--- src/rtl/mc_controller.sv ---
// Multicycle RISC-V control unit: instruction-sequencing FSM plus ALU and immediate decoders.
// Enables and selects are decoded from the current state; write enables are masked during reset.
module mc_controller #(
    parameter bit HALT_ON_ILLEGAL = 1'b1
) (
    input  logic       clk,
    input  logic       reset,
    input  logic [6:0] op,
    input  logic [2:0] funct3,
    input  logic       funct7b5,
    input  logic       zero,
    output logic       PCWrite,
    output logic       AdrSrc,
    output logic       IRWrite,
    output logic       RegWrite,
    output logic       MemWrite,
    output logic [1:0] ResultSrc,
    output logic [1:0] ALUSrcA,
    output logic [1:0] ALUSrcB,
    output logic [1:0] ImmSrc,
    output logic [2:0] ALUControl,
    output logic [3:0] State,
    output logic       Illegal
);

    localparam logic [6:0] OP_LW  = 7'b0000011;
    localparam logic [6:0] OP_SW  = 7'b0100011;
    localparam logic [6:0] OP_R   = 7'b0110011;
    localparam logic [6:0] OP_I   = 7'b0010011;
    localparam logic [6:0] OP_BEQ = 7'b1100011;
    localparam logic [6:0] OP_JAL = 7'b1101111;

    typedef enum logic [3:0] {
        S_FETCH    = 4'd0,
        S_DECODE   = 4'd1,
        S_MEMADR   = 4'd2,
        S_MEMREAD  = 4'd3,
        S_MEMWB    = 4'd4,
        S_MEMWRITE = 4'd5,
        S_EXECR    = 4'd6,
        S_EXECI    = 4'd7,
        S_ALUWB    = 4'd8,
        S_BEQ      = 4'd9,
        S_JAL      = 4'd10,
        S_HALT     = 4'd11
    } state_t;

    state_t     state;
    state_t     state_next;
    logic [1:0] alu_op;

    always_ff @(posedge clk) begin
        if (reset) state <= S_FETCH;
        else       state <= state_next;
    end

    // Next-state and per-state datapath controls.
    always_comb begin
        state_next = state;
        PCWrite    = 1'b0;
        AdrSrc     = 1'b0;
        IRWrite    = 1'b0;
        RegWrite   = 1'b0;
        MemWrite   = 1'b0;
        ResultSrc  = 2'b00;
        ALUSrcA    = 2'b00;
        ALUSrcB    = 2'b00;
        alu_op     = 2'b00;
        case (state)
            S_FETCH: begin
                state_next = S_DECODE;
                IRWrite    = 1'b1;
                ALUSrcB    = 2'b10;
                ResultSrc  = 2'b10;
                PCWrite    = 1'b1;
            end
            S_DECODE: begin
                ALUSrcA = 2'b01;
                ALUSrcB = 2'b01;
                case (op)
                    OP_LW, OP_SW: state_next = S_MEMADR;
                    OP_R:         state_next = S_EXECR;
                    OP_I:         state_next = S_EXECI;
                    OP_BEQ:       state_next = S_BEQ;
                    OP_JAL:       state_next = S_JAL;
                    default:      state_next = HALT_ON_ILLEGAL ? S_HALT : S_FETCH;
                endcase
            end
            S_MEMADR: begin
                state_next = (op == OP_LW) ? S_MEMREAD : S_MEMWRITE;
                ALUSrcA    = 2'b10;
                ALUSrcB    = 2'b01;
            end
            S_MEMREAD: begin
                state_next = S_MEMWB;
                AdrSrc     = 1'b1;
            end
            S_MEMWB: begin
                state_next = S_FETCH;
                ResultSrc  = 2'b01;
                RegWrite   = 1'b1;
            end
            S_MEMWRITE: begin
                state_next = S_FETCH;
                AdrSrc     = 1'b1;
                MemWrite   = 1'b1;
            end
            S_EXECR: begin
                state_next = S_ALUWB;
                ALUSrcA    = 2'b10;
                alu_op     = 2'b10;
            end
            S_EXECI: begin
                state_next = S_ALUWB;
                ALUSrcA    = 2'b10;
                ALUSrcB    = 2'b01;
                alu_op     = 2'b10;
            end
            S_ALUWB: begin
                state_next = S_FETCH;
                RegWrite   = 1'b1;
            end
            S_BEQ: begin
                state_next = S_FETCH;
                ALUSrcA    = 2'b10;
                alu_op     = 2'b01;
                PCWrite    = zero;
            end
            S_JAL: begin
                state_next = S_ALUWB;
                ALUSrcA    = 2'b01;
                ALUSrcB    = 2'b10;
                PCWrite    = 1'b1;
            end
            S_HALT:  state_next = S_HALT;
            default: state_next = S_FETCH;
        endcase
        // Architectural writes must not fire while reset is held.
        if (reset) begin
            PCWrite  = 1'b0;
            IRWrite  = 1'b0;
            RegWrite = 1'b0;
            MemWrite = 1'b0;
        end
    end

    always_comb begin
        ALUControl = 3'b000;
        case (alu_op)
            2'b01: ALUControl = 3'b001;
            2'b10: begin
                case (funct3)
                    3'b000:  ALUControl = (op[5] & funct7b5) ? 3'b001 : 3'b000;
                    3'b010:  ALUControl = 3'b101;
                    3'b110:  ALUControl = 3'b011;
                    3'b111:  ALUControl = 3'b010;
                    default: ALUControl = 3'b000;
                endcase
            end
            default: ALUControl = 3'b000;
        endcase
    end

    always_comb begin
        case (op)
            OP_SW:   ImmSrc = 2'b01;
            OP_BEQ:  ImmSrc = 2'b10;
            OP_JAL:  ImmSrc = 2'b11;
            default: ImmSrc = 2'b00;
        endcase
    end

    assign State   = state;
    assign Illegal = (state == S_HALT);

endmodule

--- config.mk ---
export PLATFORM = ihp-sg13g2
export DESIGN_NAME = mc_controller
export DESIGN_NICKNAME = d
export VERILOG_FILES = /design/src/rtl/mc_controller.sv
export SDC_FILE = /design/constraint.sdc
export NUM_CORES = 1
export LEC_CHECK = 0
export ABC_AREA = 1
export BUFFER_PORTS_ARGS = -buffer_cell sg13g2_buf_2
export CAP_MARGIN = 10
export CORE_AREA = 24 24 87 90
export DETAILED_ROUTE_END_ITERATION = 12
export DIE_AREA = 0 0 111 114
export PLACE_DENSITY_LB_ADDON = 0.15
export RECOVER_POWER = 100
export SLEW_MARGIN = 20
export SYNTH_ARGS = -nofsm -noshare
export SYNTH_HDL_FRONTEND = slang
export SYNTH_SLANG_ARGS = --single-unit
--- constraint.sdc ---
create_clock -name clk -period 1.9 [get_ports clk]
set_input_delay 0.095 -clock clk [delete_from_list [all_inputs] [get_ports clk]]
set_output_delay 0.095 -clock clk [all_outputs]
set_load 0.01 [all_outputs]
# Word level (Yosys, flattened, before mapping)
# Index checks and enable logic that the tools add are counted.
# classes
eq_ne	22
muxes	20
bitwise_logic	1
n_reduce_logical	11
# op_table
op	count
case mux 4 bit (6 select lines)	1
case mux 4 bit (5 select lines)	1
== test 4 x 3 -> 1 bit (second input constant)	4
== test 4 bit (second input constant)	4
case mux 2 bit (2 select lines)	4
== test 7 x 6 -> 1 bit (second input constant)	2
== test 7 bit (second input constant)	2
case mux 3 bit (4 select lines)	1
OR reduction 2 bit	6
two-way mux 1 bit	9
== test 4 x 2 -> 1 bit (second input constant)	2
== test 7 x 2 -> 1 bit (second input constant)	1
== test 7 x 5 -> 1 bit (second input constant)	1
== test 3 bit (second input constant)	2
case mux 2 bit (3 select lines)	1
case mux 3 bit (2 select lines)	1
OR reduction 3 bit	2
== test 4 x 1 -> 1 bit (second input constant)	1
logical NOT 4 bit	1
OR reduction 4 bit	1
== test 3 x 2 -> 1 bit (second input constant)	1
logical NOT 3 bit	1
two-way mux 3 bit	1
== test 2 x 1 -> 1 bit (second input constant)	1
3 further kinds	3
# totals
register_bits	4
output_inout_bits	21
wordCells	55

# Longest topological paths before layout
# Gate-level depths: netlist of run 1.
# depth
word_depth	5
ltp_mapped	8

# Worst setup path after synthesis of run 1
# No wires, ideal clock.
# synth_timing
path_kind	register -> output
startpoint	register state[1] (netlist: State[1])
endpoint	output port PCWrite
arrival_time_ns	0.740
required_time_ns	1.805
setup_slack_ns	1.065
stages_incl_launch_ff	7
path_buffers	0
path_cell_list	dfrbpq_1 -> inv_1 -> nand2_1 -> nor2_2 -> nand2b_1 -> a21oi_1 -> nor2_1
# synth_between
elab_chain_cells	4
elab_cells_between_ends	6
# synth_rtl
element	line	text
start, declared	48	state_t state;
start signal, assigned	54	else state <= state_next;
== test 4 bit / logical NOT 4 bit (equally long branches)	69	case (state)
OR reduction 2 bit (no line)	--	
case mux 1 bit (2 select lines) (*)	69	
two-way mux 1 bit (*)	139	if (reset) begin
end, declared	12	output logic PCWrite,
# Mark *: on every way between the ends. The rest lies on a longest branch, timed or not.

# Worst setup path in the final report of run 1
# layout_timing
startpoint	register state[2] (netlist: State[2])
endpoint	output port ALUControl[2]
# layout_between
elab_chain_cells	5
elab_cells_between_ends	8
# layout_rtl
element	line	text
== test 4 x 3 -> 1 bit	69	
OR reduction 2 bit (no line)	--	
case mux 2 bit (2 select lines) (*)	69	
== test 2 bit / == test 2 x 1 -> 1 bit (equally long branches)	149	case (alu_op)
case mux 3 bit (2 select lines) (*)	149	
end, declared	21	output logic [2:0] ALUControl,
# Marked as above.

==> results of run 1 <==
==> metrics by stage <==
stage               setup WS, ns  area (um^2)  util [%]  std cells  hold slack [ns]
finish                    0.7647         1227     32.25        131           0.2587
global route              0.5915         1227     32.25        131           0.2895
CTS                       0.7912         1276     33.54        131           0.2534
detailed placement        0.9452         1248     32.82        128           0.3804
global placement          0.9137         1248     32.82        128           0.3786
floorplan                  1.065        939.9         -         94           0.2200
==> final timing paths <==
kind                  startpoint             endpoint  cells after the start
min                        reset  State[3]$_SDFF_PP0_                      4
max reg2reg  State[3]$_SDFF_PP0_  State[0]$_SDFF_PP0_                      6
max          State[2]$_SDFF_PP0_        ALUControl[2]                      7
min reg2reg  State[1]$_SDFF_PP0_  State[3]$_SDFF_PP0_                      4
==> logic make-up after synthesis <==
logic type / count (synthesis) / synth area share, %
other: 1 / 0.7905
and+or+nand+nor: 58 / 56.13
AOI/OAI and AO/OA: 9 / 9.087
buffers and inverters: 19 / 12.65
DFF: 4 / 21.34
==> layout make-up <==
class / instances / share of cell area [%]
clock buffers: 3 / 2.219
flip-flops and latches: 4 / 15.98
multi-input cells: 67 / 47.34
repair buffers: 34 / 22.63
tie cells: 4 / 2.367
inverters: 19 / 9.468
==> metal layers <==
layer,vias to the layer above,wire length (um)
Metal4,0,0
Metal5,-,0
Metal1,364,-
Metal3,0,1046
Metal2,274,1666
==> critical path, cell delays in order, from the launching register on <==
cell      delay, ns
dfrbpq_1       0.20
inv_1          0.04
nor2_1         0.13
inv_1          0.11
nor2_1         0.14
inv_1          0.08
nor4_2         0.09
buf_1          0.12
==> synth_stat cells <==
cell      count  area, um^2
nand2_1      13       94.35
nor2_1       15       108.9
inv_8         1       18.14
nor2b_1       4       36.29
tiehi         1       7.258
dfrbpq_1      4       196.0
nand2b_1      3       27.22
nand3_1       6       54.43
a21oi_1       5       45.36
a22oi_1       1       10.85
inv_1        18       97.98
nand2_2       2       21.77
o21ai_1       3       27.22
nor2_2        7       76.20
nor4_1        1       10.89
nor2b_2       1       12.70
nor4_2        1       21.77
and3_1        1       12.70
nand4_1       1       10.89
nor3_1        3       27.22
==> placed cells by master (no fill, tap or decap), drive strengths merged <==
cell type	count
buf	37
nor2	22
inv	19
nand2	15
nand3	6
a21oi	5
nor2b	5
dfrbpq	4
tiehi	4
o21ai	3
nor3	3
nand2b	3
nor4	2
and3	1
nand4	1
a22oi	1
==> where the power goes <==
group / total [mW] / internal [mW] / switching, mW
Sequential: 0.174 / 0.152 / 0.0221
Clock: 0.0506 / 0.0307 / 0.0197
Combinational: 0.323 / 0.130 / 0.194
Total: 0.548 / 0.312 / 0.236
==> impl_metrics.tcl, run 1 <==
set metrics [dict create \
    netlist_area_um2 918.1 \
    max_freq_ghz 0.8808 \
    period_minus_slack_ns 1.135 \
    clk_pin_slew_ns 0.03 \
    syn_area_per_cell_um2 10.09 \
    die_h_um 114 \
    hold_violations 0 \
    grt_max_degree 7 \
    portBuffers 34 \
    final-seq-area_um2 196.0 \
    n_tap_cell 0 \
    rows 16 \
    slew_headroom_pct 91.05 \
    fin_setup_tns_ns 0 \
    insertion_delay_ns 0.13 \
    syn_inst 91 \
    viasPerCell 4.870 \
    grtUsageTotal_pct 3.090 \
    core-area_um2 3803 \
    critPathMaxFanout 4 \
    nFillCells 302 \
    crit_path_start_kind "register" \
    ys_warn_count 1 \
    ant_nets 0 \
    num_antenna_cells 0 \
    p_total_mw 0.5477 \
    dr.pass1.iters 4 \
    max_cap_viol_count 0 \
    largest_reg_flops 4 \
    num_io_pins 35 \
    cts_buffer_depth 2 \
    first_global_vias 693 \
    yosysSeqAreaShare_pct 21.34 \
    cts_setup_buffers 0 \
    grt_antenna_before_repair 0 \
    ff2ff_setup_slack_ns 0.89 \
    routed_wl_um 2712 \
    drive_above_1_share_pct 20.61 \
    fin_nets 147 \
    rsz0062_at_grt "no" \
    arrival_ns 1.04 \
    synthDistinctLibCells 20 \
    outcome "finished, final reports clean" \
    end_kind "output port" \
    ctsHoldBuffers 0 \
    clock_sinks 4 \
    ys_seq_elements 4 \
    gp_congestion 0.5373 \
    syn2layout_area_growth_pct 33.60 \
    final-max-slew-violation-count 0 \
    cts_made_buffers 3 \
    via_count 638 \
    drc 0 \
    use_metal2_pct 8.677 \
    grtUsagemetal3_pct 4.291 \
    multi_input_area_um2 580.6 \
    max-vdd-ir-drop_uv 1955 \
    worstPathRequired_ns 1.80 \
    grt.busiest_layer "Metal2" \
    hp-class "input pin to register" \
    grt_first_pass_wirelength_um 4219 \
    drv_fanout 0 \
    post_drt_wl_per_cell_um 20.70 \
    htree_num_levels 1 \
    grtUsagemetal4_pct 0 \
    setup_viol 0 \
    power_leakage_nw 157.6 \
    worstSetupPathType "register to output port" \
    start_util_pct 24.14 \
    dp_hpwl_um 2486 \
    finClkSkew_ns 0.0006079 \
    die_x_um 111 \
    power_density_nw_per_um2 446.5 \
    tritoncts "done" \
    cts_resized 0 \
    die-area_um2 12650 \
    tightest_slew_ns 0.2245 \
    grt.overflow.total 0 \
    post-route-period-util_pct 59.75 \
    clockRootBuffer "buf_2" \
    drt-initial-drc-count 33 \
]
Power figures use the tool's default switching activity.
==> run 2, diff against run 1 <==
==> constraint.sdc (replaced) <==
create_clock -name clk -period 1.2 [get_ports clk]
set_input_delay 0.06 -clock clk [delete_from_list [all_inputs] [get_ports clk]]
set_output_delay 0.06 -clock clk [all_outputs]
set_load 0.01 [all_outputs]
==> run 2 against run 1 <==
  * Hold slack worse by 0.044 ns
  * Register-to-register slack got worse by 0.61 ns
  * Critical path type unchanged
  * Sequential share of layout area fell by 0.19 points
  * Die area stayed put
  * Combinational power is 65% higher
  * Critical path depth is the same
  * Clock power up 57%
==> impl_metrics.tcl, run 2 (synthesis results as in run 1) <==
set metrics [dict create \
    finClkSkew_ns 0.002367 \
    grt_first_pass_wirelength_um 4291 \
    n_tap_cell 0 \
    routed_wl_um 2778 \
    num_io_pins 35 \
    hold_start "reset" \
    critPathMaxFanout 4 \
    layout_commonest_cell "buf_2" \
    hp-class "input pin to register" \
    syn2layout_area_growth_pct 35.18 \
    min_path_cells 4 \
    outcome "finished, final reports clean" \
    setup_viol 0 \
    die_h_um 114 \
    insertion_delay_ns 0.13 \
    via_count 631 \
    die_x_um 111 \
    tritoncts "done" \
    first_global_vias 652 \
    slew_headroom_pct 91.71 \
    ant_nets 0 \
    reg2reg_depth 6 \
    grt.overflow.total 0 \
    critPathMaxStageDelay_ns 0.22 \
    drive_above_1_share_pct 23.66 \
    start_util_pct 24.14 \
    r2r-end "State[0]$_SDFF_PP0_" \
    power_leakage_nw 158.4 \
    core-area_um2 3803 \
    viasPerCell 4.817 \
    hold_end "State[3]$_SDFF_PP0_" \
    crit_path_start_kind "register" \
    fin_setup_tns_ns 0 \
    dp_slack_ns 0.2752 \
    period_minus_slack_ns 1.063 \
    critical-path-top-delay-family "buffers and inverters" \
    clockRootBuffer "buf_2" \
    dp_hpwl_um 2521 \
    cts_made_buffers 3 \
    reg2reg_from "State[3]$_SDFF_PP0_" \
    drv_fanout 0 \
    worstPathRequired_ns 1.14 \
    layout_common_cells "20 x buf_2, 18 x inv_1, 17 x buf_1" \
    worst-path-buf-inv 4 \
    cts_resized 0 \
    worstSetupPathType "register to output port" \
    fin_ws_ns 0.1367 \
    rsz0062_at_grt "no" \
    fin_nets 147 \
    post-route-period-util_pct 88.61 \
    hold_violations 0 \
    crit_path_frequent_cell "inv_1" \
    die-area_um2 12650 \
    tightest_slew_ns 0.2080 \
    post_drt_wl_per_cell_um 21.21 \
    drc 0 \
    arrival_ns 1.00 \
    clk_pin_slew_ns 0.03 \
    cp_slowest_cell "dfrbpq_1" \
    gp_congestion 0.5364 \
    portBuffers 34 \
    end_kind "output port" \
    drt-initial-drc-count 27 \
    max-vdd-ir-drop_uv 4413 \
    num_antenna_cells 0 \
    max_freq_ghz 0.9405 \
    clock_sinks 4 \
    finish.utilization_pct 32.63 \
    ff2ff_setup_slack_ns 0.28 \
    cts_buffer_depth 2 \
    dr.pass1.iters 4 \
    final-max-slew-violation-count 0 \
    ctsHoldBuffers 0 \
    max_cap_viol_count 0 \
    htree_num_levels 1 \
    grt_max_degree 7 \
    grt_antenna_before_repair 0 \
    rows 16 \
    power_density_nw_per_um2 717.5 \
    p_total_mw 0.8905 \
    crit_chain "inv_1 > nor2_2 > inv_1 > nor2_1 > inv_1 > nor4_2 > buf_1" \
    cts_setup_buffers 0 \
    grtUsageTotal_pct 3.164 \
    largest_reg_flops 4 \
]
==> run 2: changes by cell type in the layout (fill, tap and decap cells not counted) <==
cell     previous run  this run
nand2_1            14        13
nand2_2             1         2
nor2_1             19        16
nor2_2              3         6
==> run 2: cell type report <==
class,count,area [um^2]
clock buffers,3,27.22
fillers,294,2562
inverters,19,116.1
multi-input cells,67,595.1
flip-flops and latches,4,196.0
tie cells,4,29.03
repair buffers,34,277.6
==> run 2: through the flow <==
stage / hold slack, ns / cell area, um^2 / std cells
after floorplan: 0.1500 / 939.9 / 94
after global placement: 0.3072 / 1248 / 128
after detailed placement: 0.3138 / 1248 / 128
after CTS: 0.2196 / 1276 / 131
after global routing: 0.2549 / 1241 / 131
final: 0.2146 / 1241 / 131
==> run 2: how the worst max path moves through the flow <==
stage | cells after the start | to | slack [ns] | from
floorplan | 6 | PCWrite | 0.40 | State[1]$_SDFF_PP0_
global placement | 7 | ALUControl[2] | 0.29 | State[2]$_SDFF_PP0_
detailed placement | 6 | State[0]$_SDFF_PP0_ | 0.28 | State[3]$_SDFF_PP0_
CTS | 7 | ALUControl[2] | 0.14 | State[2]$_SDFF_PP0_
global route | 7 | ALUControl[2] | 0.03 | State[2]$_SDFF_PP0_
finish | 7 | ALUControl[2] | 0.14 | State[2]$_SDFF_PP0_
==> run 2: metal layers <==
layer   global-route usage (%)  wire [um]
Metal5                       0          0
Metal2                   9.217       1681
Metal4                       0         11
Metal3                   4.149       1085
==> run 2: report_power, final <==
| group | internal [mW] | switching, mW |
|---|---|---|
| logic | 0.211 | 0.321 |
| registers | 0.240 | 0.0386 |
| clock network | 0.0486 | 0.0307 |
| total | 0.500 | 0.390 |
==> run 2: tightest hold or removal path, cell delays in order <==
cell     delay, ns
buf_2         0.08
inv_1         0.04
o21ai_1       0.09
nor2_1        0.05
==> run 3, diff against run 2 <==
--- a/config.mk
+++ b/config.mk
@@ -9,10 +9,12 @@
 export BUFFER_PORTS_ARGS = -buffer_cell sg13g2_buf_2
 export CAP_MARGIN = 10
 export CORE_AREA = 24 24 87 90
+export CTS_BUF_LIST = sg13g2_buf_8 sg13g2_buf_16
 export DETAILED_ROUTE_END_ITERATION = 12
 export DIE_AREA = 0 0 111 114
 export PLACE_DENSITY_LB_ADDON = 0.15
 export RECOVER_POWER = 100
+export SETUP_SLACK_MARGIN = 0.3
 export SLEW_MARGIN = 20
 export SYNTH_ARGS = -nofsm -noshare
 export SYNTH_HDL_FRONTEND = slang
==> run 3 against run 2 <==
  * Worst setup slack improved by 0.045 ns
  * Critical path depth unchanged
  * Flip-flop and latch count unchanged
  * Combinational power increased by 25%
  * Wire length increased by 13%
  * Highest routed layer unchanged
  * Via count increased by 10%
  * Global-route usage increased by 0.16 points
  * Cell count increased by 11%
  * Clock-buffer cell count unchanged
==> impl_metrics.tcl, run 3 (synthesis results as in run 1) <==
set metrics [dict create \
    die_x_um 111 \
    swShare_pct 38.90 \
    drc 0 \
    final-max-slew-violation-count 0 \
    gp_congestion 0.5364 \
    fin_setup_tns_ns 0 \
    seqPwrFrac_pct 24.1 \
    dr.pass1.iters 4 \
    clkPwrFrac_pct 19.6 \
    syn2layout_area_growth_pct 56.92 \
    n_tap_cell 0 \
    hp-class "input pin to register" \
    clock_sinks 4 \
    ff2ff_setup_slack_ns 0.24 \
    grt.overflow.total 0 \
    post-route-period-util_pct 84.90 \
    p_comb_share_pct 56.3 \
    htree_num_levels 1 \
    ant_nets 0 \
    slew_headroom_pct 93.44 \
    rsz0062_at_grt "yes" \
    post_drt_wl_per_cell_um 21.63 \
    drv_fanout 0 \
    max_cap_viol_count 0 \
    cts_buffer_depth 2 \
    drt-initial-drc-count 43 \
    routed_wl_um 3137 \
    grt_max_degree 7 \
    grt_antenna_before_repair 0 \
    hold_start "op[4]" \
    tritoncts "done" \
    clockRootBuffer "buf_8" \
    dp_slack_ns 0.2752 \
    via_count 694 \
    grt_first_pass_wirelength_um 4528 \
    p_total_mw 1.181 \
    largest_reg_flops 4 \
    tightest_slew_ns 0.1646 \
    drive_above_1_share_pct 35.17 \
    first_global_vias 682 \
    insertion_delay_ns 0.12 \
    num_antenna_cells 0 \
    core-area_um2 3803 \
    outcome "finished, final reports clean" \
    crit_start "State[3]$_SDFF_PP0_" \
    p_int_mw 0.7214 \
    crit_path_start_kind "register" \
    portBuffers 34 \
    rows 16 \
    fin_nets 161 \
    setup_viol 0 \
    max-vdd-ir-drop_uv 6655 \
    die_h_um 114 \
    finClkSkew_ns 0.001301 \
    num_io_pins 35 \
    power_leakage_nw 148.3 \
    power_density_nw_per_um2 819.7 \
    die-area_um2 12650 \
    fin_ws_ns 0.1812 \
    worstSetupPathType "register to output port" \
    p_sw_mw 0.4593 \
    start_util_pct 24.14 \
    dp_hpwl_um 2521 \
    cts_made_buffers 3 \
    grtUsageTotal_pct 3.320 \
    arrival_ns 0.96 \
    critPathMaxFanout 4 \
    layout_common_cells "24 x buf_2, 24 x buf_1, 14 x inv_1" \
    clk_pin_slew_ns 0.02 \
    viasPerCell 4.786 \
    hold_violations 0 \
    worstPathRequired_ns 1.14 \
    period_minus_slack_ns 1.019 \
    reg2reg_from "State[2]$_SDFF_PP0_" \
    max_freq_ghz 0.9816 \
    ctsHoldBuffers 0 \
    end_kind "output port" \
]
[run 3: area by class of cell]
class / instances / area (um^2)
clock buffers: 3 / 70.76
fillers: 291 / 2362
flip-flops and latches: 4 / 197.8
repair buffers: 48 / 391.9
multi-input cells: 67 / 627.8
inverters: 19 / 123.4
tie cells: 4 / 29.03
[run 3: path summary, 6_finish.rpt]
path                    endpoint  cells after the start
max                   ALUSrcA[0]                      7
min          State[1]$_SDFF_PP0_                      6
max reg2reg  State[0]$_SDFF_PP0_                      7
min reg2reg  State[3]$_SDFF_PP0_                      4
[run 3: power by group through the flow]
stage | registers (mW) | logic, mW | clock network (mW)
CTS | 0.289 | 0.632 | 0.231
global placement | 0.280 | 0.575 | 0
detailed placement | 0.281 | 0.577 | 0
global route | 0.288 | 0.743 | 0.239
finish | 0.285 | 0.665 | 0.231
floorplan | 0.285 | 0.325 | 0
[run 3: worst max-delay path, stage by stage, from the launching register on]
cell      delay (ns)
dfrbpq_1        0.22
inv_2           0.04
nor2_1          0.14
nand3_1         0.15
buf_1           0.10
buf_1           0.07
nand2_1         0.04
buf_2           0.09
[run 3: per-layer routing]
layer,wire length [um],part of all wire (%),track usage (%)
Metal2,2006,64,9.796
Metal3,1124,36,4.263
Metal4,5,0.16,0
Metal5,0,0,0
[run 3: through the flow]
stage               instances  hold WS (ns)  cell area (um^2)  util (%)
global placement          128        0.3072              1248     32.82
floorplan                  94        0.1500             939.9         -
CTS                       139        0.2407              1406     36.98
detailed placement        128        0.3138              1248     32.82
finish                    145        0.2570              1441     37.88
global route              145        0.2922              1441     37.88
[run 3: what timing repair did]
item                       CTS  global route
gates cloned                 0             0
setup buffers                8             6
pin swaps                    6            11
setup endpoints to repair    8            16
resized for setup           12             7
